--- src/rtl/rr_arb_pkg.sv ---
// Shared definitions for the round-robin select arbiter.
//   NUM_REQ     : requester count, fixed at 8 to match the 3-bit decoder index
//   IDX_W       : width of the grant index driven to the 3:8 decoder
//   arb_state_t : arbiter FSM states (IDLE, GRANT)
package rr_arb_pkg;
  localparam int NUM_REQ = 8;
  localparam int IDX_W   = 3;

  typedef enum logic {
    IDLE  = 1'b0,
    GRANT = 1'b1
  } arb_state_t;
endpackage

--- src/rtl/rr_pick.sv ---
// Combinational round-robin picker.
// Finds the first set request bit when searching ptr, ptr+1, ..., ptr+7 (mod 8).
// Ports:
//   req   in  [NUM_REQ-1:0] request vector
//   ptr   in  [IDX_W-1:0]   highest-priority index
//   idx   out [IDX_W-1:0]   winning requester index (valid when found=1)
//   found out               at least one request is set
module rr_pick
  import rr_arb_pkg::*;
(
  input  logic [NUM_REQ-1:0] req,
  input  logic [IDX_W-1:0]   ptr,
  output logic [IDX_W-1:0]   idx,
  output logic               found
);

  logic [2*NUM_REQ-1:0] w_dbl;
  logic [NUM_REQ-1:0]   w_rot;
  logic [IDX_W-1:0]     w_off;

  // Rotate so that requester ptr lands at bit 0, then take the lowest set bit.
  always_comb begin
    w_dbl = {req, req};
    w_rot = NUM_REQ'(w_dbl >> ptr);
    w_off = {IDX_W{1'b0}};
    for (int i = NUM_REQ - 1; i >= 0; i--) begin
      if (w_rot[i]) begin
        w_off = IDX_W'(i);
      end else begin
        w_off = w_off;
      end
    end
  end

  // Undo the rotation; the 3-bit sum wraps naturally modulo 8.
  assign idx   = w_off + ptr;
  assign found = |req;

endmodule

--- config.mk ---
export PLATFORM = ihp-sg13g2
export DESIGN_NAME = rr_pick
export DESIGN_NICKNAME = d
export VERILOG_FILES = /design/src/rtl/rr_arb_pkg.sv /design/src/rtl/rr_pick.sv
export SDC_FILE = /design/constraint.sdc
export NUM_CORES = 1
export LEC_CHECK = 0
export BUFFER_PORTS_ARGS = -buffer_cell sg13g2_buf_4
export CAP_MARGIN = 20
export CORE_AREA = 24 24 87 90
export DETAILED_ROUTE_END_ITERATION = 10
export DIE_AREA = 0 0 111 114
export PLACE_DENSITY = 0.49
export SLEW_MARGIN = 20
export SYNTH_ARGS = -nofsm -noshare
export SYNTH_HDL_FRONTEND = slang
export SYNTH_SLANG_ARGS = --single-unit
export TNS_END_PERCENT = 5
--- constraint.sdc ---
create_clock -name vclk -period 2.7
set_input_delay 0.27 -clock vclk [all_inputs]
set_output_delay 0.27 -clock vclk [all_outputs]
set_load 0.005 [all_outputs]
==> impl_results.md, run 1 <==
- Placer Congestion: 0.473
- Post-route ant nets: 0
- Drt drc: 0
- Sw Share: 48.5%
- DRT Pass-1 Iters: 4
- CLK BUF: 0
- Largest net degree at the start of global routing: 9
- Mapped Nets: 129
- Register area share after synthesis: 0%
- Share of cells above drive strength 1: 17.9%
- Max-fanout violation count: 0
- Area Overhead vs Synth: 9.29%
- Flop+latch power: 0 mW
- Worst-path fanout max: 8
- Max-slew violation count: 0
- FMAX: 0.437 GHz
- # fillers: 272
- DP Worst Slack: 409 ps
- Req. time, crit path: 2430 ps
- Core footprint: 0.00380 mm²
- Crit. End Element: output port
- Final hold vios: 0
- GRT Overall Usage: 3.52%
- Placed Cells: 134
- Netlist cell types: 31
- Initial antenna violation count: 0
- Gr ovfl total: 0
- Setup TNS: 0 ps
- N_diodes: 0
- Status: complete, no violations
- # Taps: 0
- Power density over the cells: 71.7 mW/mm²
- Combinational power share: 99.9%
- Leak: 146 nW
- Maximum vdd drop: 769 µV
- Peak per-stage delay on the critical path: 440 ps
- Vias per cell: 6.46
- Worst slew pin tran: 435 ps
- Final period utilization: 84.8%
- Slowest stage cell, crit path: a221oi_1
- Cells after Synth: 118
- Die Span X: 111 µm
- Synthesized area per cell: 11.7 µm²
- Vias: 866
- Finished Layout Cells: 134
- Slew Limit Headroom: 82.7%
- Number of cell rows: 16
- Register area: 0 µm²
- IO Port Bufs: 15
- Flop pwr share: 0%
- Critical path data arrival time: 2020 ps
- Internal: 0.0558 mW
- Comb pwr: 0.109 mW
- Fin crit period: 2290 ps
- Top-level port count: 15
- Post-CTS setup repair buffer count: 0
- Hold-fix buffers, CTS: 0
- Critical path, cell by cell: buf_4 > buf_1 > buf_1 > and2_1 > a22oi_1 > nand4_1 > a221oi_1 > or2_1 > a221oi_1 > a221oi_1 > buf_4
- Max_cap viols: 0
- Post-DR wirelength/cell: 23.4 µm
- Die H: 114 µm
- Crit path kind: in -> out
- Startpoint types: primary input
- FFs & Latches: 0
- Mapped Area: 0.00139 mm²
- Cell repeated most along the worst path: a221oi_1
- HPWL Detailed: 2640 µm
- Die ar.: 0.0127 mm²
- Worst Slack Setup Final: 410 ps
- Final setup fails: 0
- Main power group: combinational logic
- Fin nets: 147
- First-pass GRT wire length: 5310 µm
- PostCTS Resize Cnt: 0
- Initial DRC count: 63
- Vias in the first global route: 879
- Hold Crit Class: in -> out
- RSZ-0062 raised after global routing: false
- Ys Warns: 0
- Initial Util: 36.5%
- NetSw: 0.0528 mW
- WL final: 3130 µm
## cell usage in the layout, fill, tap and decap left out
master,netlist,layout
o21ai_1,11,11
buf_1,0,9
a22oi_1,2,2
or4_2,1,1
nor3_1,4,4
buf_4,3,15
nand2b_1,7,7
nand3_1,2,2
and2_1,3,3
or2_2,1,1
or3_1,1,1
nor2b_1,10,10
a21oi_1,10,10
mux4_1,2,2
mux2_1,9,9
inv_2,1,1
mux2_2,5,5
nand4_1,1,1
inv_1,4,4
nor2_1,14,14
nor4_1,3,3
or2_1,1,1
xnor2_1,1,1
a221oi_1,6,6
nand2_1,5,5
nor3_2,1,1
and3_1,1,1
a21o_1,2,2
xor2_1,2,2
## cell families after synthesis
family                 after synthesis  share of synthesized area (%)
XOR/XNOR                             3                           3.14
buffers and inverters               13                           13.2
multiplexers                        16                           24.5
AND/OR/NAND/NOR                     55                           35.7
AO/OA/AOI/OAI                       31                           23.4
## per-layer routing
metal / part of all wire, % / GRT usage (%) / vias up / wire length, µm
Metal1: - / - / 462 / -
Metal2: 56 / 9.45 / 388 / 1770
Metal3: 41 / 5.06 / 16 / 1280
Metal4: 2.8 / 0.193 / 0 / 88
Metal5: 0 / 0 / - / 0
## power by group through the flow
stage / clock network, mW / logic (mW) / registers, mW
floorplan: 0 / 0.0787 / 0
global placement: 0 / 0.109 / 0
detailed placement: 0 / 0.109 / 0
CTS: 0 / 0.109 / 0
global route: 0 / 0.121 / 0
## stage by stage
step | total power, mW | hold slack, ps | util, % | instance area, µm²
global placement | 0.109 | 784 | 39.8 | 1520
floorplan | 0.0787 | 597 | - | 1390
finish | 0.109 | 786 | 39.8 | 1520
CTS | 0.109 | 787 | 39.8 | 1520
detailed placement | 0.109 | 786 | 39.8 | 1520
global route | 0.121 | 817 | 39.8 | 1520
## synthesized netlist by cell type (4+ instances only)
| master | n | area, µm² |
|---|---|---|
| mux2_1 | 9 | 163 |
| a221oi_1 | 6 | 87.1 |
| a21oi_1 | 10 | 90.7 |
| inv_1 | 4 | 21.8 |
| mux2_2 | 5 | 99.8 |
| nor3_1 | 4 | 36.3 |
| nor2_1 | 14 | 102 |
| o21ai_1 | 11 | 99.8 |
| nor2b_1 | 10 | 90.7 |
| nand2b_1 | 7 | 63.5 |
| nand2_1 | 5 | 36.3 |
## path summary, 6_finish.rpt
path / from / endpoint / slack (ps) / cells past startpoint
worst max-delay path: ptr[1] / idx[2] / 410 / 11
worst min-delay path: req[1] / found / 790 / 4
## layout make-up
type	count	area, µm²	share of cell area (%)
inverter	5	29.0	1.92
multi-input combinational	105	1200	79.4
timing repair buffer	24	283	18.7
## critical path, delay by kind of cell
kind | cells | cell delay (ps)
buffers and inverters | 4 | 490
AOI/OAI and AO/OA | 4 | 810
and+or+nand+nor | 3 | 460
Note: power is estimated with default switching activity, not from simulation.
==> run 2, diff against run 1 <==
--- a/config.mk
+++ b/config.mk
@@ -5,12 +5,13 @@
 export SDC_FILE = /design/constraint.sdc
 export NUM_CORES = 1
 export LEC_CHECK = 0
+export ABC_AREA = 1
 export BUFFER_PORTS_ARGS = -buffer_cell sg13g2_buf_4
 export CAP_MARGIN = 20
 export CORE_AREA = 24 24 87 90
 export DETAILED_ROUTE_END_ITERATION = 10
 export DIE_AREA = 0 0 111 114
-export PLACE_DENSITY = 0.49
+export PLACE_DENSITY = 0.38
 export SLEW_MARGIN = 20
 export SYNTH_ARGS = -nofsm -noshare
 export SYNTH_HDL_FRONTEND = slang
==> constraint.sdc (replaced) <==
create_clock -name vclk -period 2.4
set_input_delay 0.24 -clock vclk [all_inputs]
set_output_delay 0.24 -clock vclk [all_outputs]
set_load 0.005 [all_outputs]
==> run 2 against run 1 <==
Against the previous run: total power decreased by 16%; synthesized cell count decreased by 12%; synthesized area decreased by 30%; first-iteration DRC count decreased by 32%; largest power group unchanged; worst setup slack improved by 160 ps; combinational power decreased by 16%; count of clock-buffer cells in the layout unchanged; global-route usage decreased by 0.92 points; final area decreased by 25%.
==> impl_results.md, run 2 <==
- Final hold vios: 0
- NetSw: 0.0483 mW
- Max-slew violation count: 0
- Area of the multi-input gates: 831 µm²
- Final setup fails: 0
- Critical path data arrival time: 1590 ps
- Cell repeated most along the worst path: nand2_1
- Commonest non-fill, non-tap cells in the layout: nand2_1, nand3_1, buf_4, nand2_2, inv_1
- Gr ovfl total: 0
- Hold Crit Class: in -> out
- Register area: 0 µm²
- Final Cell Area: 0.00114 mm²
- Die Span X: 111 µm
- Req. time, crit path: 2160 ps
- Fin crit period: 1830 ps
- Internal: 0.0432 mW
- Top-level port count: 15
- Most common cell after layout, fill and taps aside: nand2_1
- Area Overhead vs Synth: 17.5%
- Post-route core utilization: 30.1%
- Placed cell area: 0.00114 mm²
- Die H: 114 µm
- Flop+latch power: 0 mW
- Combinational power share: 99.8%
- Fin Hold WS: 706 ps
- # Taps: 0
- Initial antenna violation count: 0
- Netlist cell types: 23
- Largest net degree at the start of global routing: 9
- FFs & Latches: 0
- IO Port Bufs: 15
- Fin nets: 134
- Post-CTS setup repair buffer count: 0
- Crit path kind: in -> out
- Initial Util: 25.6%
- Largest area contributor in the netlist: nand2_1
- Maximum vdd drop: 491 µV
- Max-fanout violation count: 0
- Post-DR wirelength/cell: 19.0 µm
- RSZ-0062 raised after global routing: false
- Main power group: combinational logic
- DRT Pass-1 Iters: 4
- Hold-fix buffers, CTS: 0
- Flop pwr share: 0%
- Critical path, cell by cell: buf_4 > inv_4 > buf_1 > nand2_1 > nand3_1 > nand3_1 > nand2_1 > nor2_1 > nand2_1 > nand2_2 > nand2b_2 > xnor2_1 > nand3_1 > nand2_1 > nand2_1 > nand2_1 > buf_4
- # fillers: 290
- Post-route ant nets: 0
- Count leader, synth: nand2_1
- FMAX: 0.547 GHz
- DRT Metal2 WL: 1380 µm
- Synthesized area per cell: 9.35 µm²
- Comb pwr: 0.0915 mW
- Worst slew pin tran: 174 ps
- Buf/Inv on CP: 4
- Worst path top cell family by delay: simple AND/OR/NAND/NOR gates
- Final period utilization: 76.2%
- Synth top area share: 26.9%
- DP Worst Slack: 571 ps
- Crit. Startpoint: ptr[0]
- Leak: 167 nW
- Initial DRC count: 43
- Vias: 668
- Max_cap viols: 0
- Slew Limit Headroom: 93.1%
- Mapped Nets: 115
- Metal4 routed WL: 12 µm
- Mapped Area: 973 µm²
- Setup crit end: idx[2]
- Cells after Synth: 104
- Vias per cell: 5.52
- Peak per-stage delay on the critical path: 140 ps
- Slowest stage cell, crit path: nand3_1
- Sw Share: 52.7%
- HPWL Detailed: 2090 µm
- Vias in the first global route: 661
- Crit. End Element: output port
- Ys Warns: 0
- Top Layer Used: Metal4
- PostCTS Resize Cnt: 0
- Setup TNS: 0 ps
- Placer Congestion: 0.476
- Die ar.: 0.0127 mm²
- Ranking of synthesized cells by area: nand2_1, nand3_1, nand2_2, buf_16, xnor2_1
- Drt drc: 0
- Register area share after synthesis: 0%
- Worst Slack Setup Final: 571 ps
- WP depth: 17
- Startpoint types: primary input
- Status: complete, no violations
- Core footprint: 0.00380 mm²
- WL Metal3: 910 µm
- Share of cells above drive strength 1: 27.3%
- GRT Overall Usage: 2.60%
- N_diodes: 0
- CLK BUF: 0
- Power density over the cells: 80.2 mW/mm²
- First-pass GRT wire length: 3880 µm
- Synth top cells by count: nand2_1, nand3_1, nand2_2
- Number of cell rows: 16
- Worst-path fanout max: 7
- WL final: 2300 µm
[run 2: cell count changes in the layout (fill, tap and decap cells not counted), sizes merged, moves of 4 or more]
cell	delta
nand2	+42
nand3	+22
mux2	-14
nor2	-12
o21ai	-11
nor2b	-9
a21oi	-6
a221oi	-6
nor3	-5
buf	-4
inv	+4
nand2b	-4
[run 2: per-stage QoR]
step,cells,power [mW]
global placement,121,0.0935
CTS,121,0.0936
floorplan,104,0.0619
global route,121,0.104
detailed placement,121,0.0932
finish,121,0.0916
[run 2: cell type report]
| type | instances | area share [%] |
|---|---|---|
| Inverter | 9 | 5.08 |
| Timing Repair Buffer | 20 | 22.2 |
| Multi-Input combinational cell | 92 | 72.7 |
[run 2: how the worst min path moves through the flow]
stage	start	to	depth (start not counted)
6_report	req[1]	found	4
5_1_grt	req[1]	found	4
4_1_cts	req[1]	found	4
3_5_place_dp	req[1]	found	4
3_3_place_gp	req[1]	found	4
2_1_floorplan	req[1]	found	2
[run 2: cells by family after synthesis]
family	Yosys count	share of synthesized area, %
xor+xnor	3	4.48
simple gates	83	74.1
buf+inv	12	14.6
compound gates	6	6.90
[run 2: layer usage]
layer / track usage (%) / vias up
Metal5: 0 / -
Metal2: 7.37 / 289
Metal3: 3.55 / 7
Metal1: - / 372
Metal4: 0 / 0
[run 2: power groups by stage]
| stage | clock [mW] | combinational [mW] | sequential, mW |
|---|---|---|---|
| 5_1_grt | 0 | 0.104 | 0 |
| 4_1_cts | 0 | 0.0936 | 0 |
| 3_5_place_dp | 0 | 0.0932 | 0 |
| 3_3_place_gp | 0 | 0.0935 | 0 |
| 2_1_floorplan | 0 | 0.0619 | 0 |
==> run 3, diff against run 2 <==
==> constraint.sdc (replaced) <==
create_clock -name vclk -period 1.7
set_input_delay 0.17 -clock vclk [all_inputs]
set_output_delay 0.17 -clock vclk [all_outputs]
set_load 0.005 [all_outputs]
==> run 3 against run 2 <==
Against the previous run: worst hold slack got worse by 140 ps; final cell count up 2.5%; sequential share of layout area unchanged; global-route usage is essentially flat; non-clock buffer count increased by 3; routed wire length up 2.7%; via count is 0.45% higher; die area unchanged; first-iteration DRC count is 67% higher; core utilization grew 2.0 points; final area grew 6.5%; flip-flop and latch count is the same; largest cell class unchanged.
==> impl_results.md, run 3 (synthesis results as in run 2) <==
- Status: complete, no violations
- Comb pwr: 0.140 mW
- Crit. End Element: output port
- Slew Limit Headroom: 93.2%
- WL final: 2360 µm
- Final hold vios: 0
- Cell repeated most along the worst path: nand2_2
- Die ar.: 0.0127 mm²
- First-pass GRT wire length: 3810 µm
- Worst slew pin tran: 171 ps
- Final period utilization: 90.6%
- Number of cell rows: 16
- Vias: 671
- Initial DRC count: 72
- N_diodes: 0
- Flop pwr share: 0%
- Leak: 164 nW
- Power density over the cells: 115 mW/mm²
- Max-fanout violation count: 0
- Post-DR wirelength/cell: 19.0 µm
- GRT Overall Usage: 2.59%
- Placed Cells: 121
- Gr ovfl total: 0
- Flop+latch power: 0 mW
- FMAX: 0.650 GHz
- CLK BUF: 0
- # fillers: 289
- Vias in the first global route: 640
- Finished Layout Cells: 124
- Initial Util: 25.6%
- Die H: 114 µm
- Metal4 routed WL: 68 µm
- Core footprint: 0.00380 mm²
- Fin crit period: 1540 ps
- Max_cap viols: 0
- Setup TNS: 0 ps
- Total power: 0.141 mW
- Area Overhead vs Synth: 25.2%
- NetSw: 0.0721 mW
- WL Metal3: 850 µm
- Hold Crit Class: in -> out
- Sw Share: 51.3%
- Crit path kind: in -> out
- Combinational power share: 99.9%
- Die Span X: 111 µm
- Placer Congestion: 0.474
- Share of cells above drive strength 1: 31.5%
- Initial antenna violation count: 0
- Peak per-stage delay on the critical path: 140 ps
- Register area: 0 µm²
- Commonest non-fill, non-tap cells in the layout: nand2_1, nand3_1, buf_4, nand2_2, inv_1
- Largest net degree at the start of global routing: 9
- # Taps: 0
- Max-slew violation count: 0
- DRT Metal2 WL: 1440 µm
- Internal: 0.0683 mW
- Worst-path fanout max: 8
- HPWL Detailed: 2120 µm
- FFs & Latches: 0
- Slowest stage cell, crit path: nand3_1
- Placed cell area: 0.00115 mm²
- Critical path data arrival time: 1370 ps
- Maximum vdd drop: 701 µV
- Most common cell after layout, fill and taps aside: nand2_1
- IO Port Bufs: 15
- Fin nets: 137
- Post-route ant nets: 0
- Req. time, crit path: 1530 ps
- Drt drc: 0
- DP Worst Slack: 74.2 ps
- Vias per cell: 5.41
- Worst Slack Setup Final: 160 ps
- Startpoint types: primary input
- Main power group: combinational logic
- Top-level port count: 15
- Final Cell Area: 0.00122 mm²
- Critical path, cell by cell: buf_8 > buf_4 > nand2_2 > nand3_1 > nand2_2 > nand2_2 > and2_2 > nor2_2 > nand2_2 > nand2b_2 > xnor2_1 > nand3_1 > nand2_1 > nand2_1 > nand2_1 > buf_4
- Final setup fails: 0
- DRT Pass-1 Iters: 4
run 3: changes by cell type in the layout (fill, tap and decap cells not counted):
cell	delta
buf_2	+1
nand2_2	+2
nor2_2	+1
inv_4	-1
inv_8	+1
nor2_1	-1
nand2_1	-2
buf_8	+2
run 3: power groups by stage:
| stage | Combinational [mW] | Sequential, mW | Clock (mW) |
|---|---|---|---|
| after floorplan | 0.0873 | 0 | 0 |
| after global placement | 0.133 | 0 | 0 |
| after detailed placement | 0.133 | 0 | 0 |
| after CTS | 0.133 | 0 | 0 |
| after global routing | 0.159 | 0 | 0 |
run 3: cell type report:
type,count,area [µm²],area share (%)
multi-input combinational,92,842,69.2
timing repair buffer,23,310,25.5
inverter,9,65.3,5.37
run 3: metrics by stage:
step / hold WS, ps / util, %
after floorplan: 397 / -
after global placement: 569 / 30.2
after detailed placement: 572 / 30.2
after CTS: 573 / 30.2
after global routing: 578 / 32.0
final: 571 / 32.0
run 3: final timing paths:
check	from	to	depth (start not counted)	slack, ps
max	ptr[0]	idx[2]	16	160
min	req[1]	found	4	570
run 3: repair_timing:
action	4_1_cts	5_1_grt
resized for setup	0	8
endpoints found under the setup margin	0	2
hold buffers	0	0
setup buffers	0	3
run 3: per-layer routing:
layer	up-vias	share of wire [%]	global-route usage, %
Metal1	378	-	-
Metal2	281	61	7.64
Metal3	12	36	3.21
Metal4	0	2.9	0.154
Metal5	-	0	0
run 3: worst max-delay path, delay by kind of cell:
| kind | cells | cell delay [ps] |
|---|---|---|
| AND/OR/NAND/NOR | 12 | 850 |
| buffers and inverters | 3 | 250 |
| XOR/XNOR | 1 | 100 |
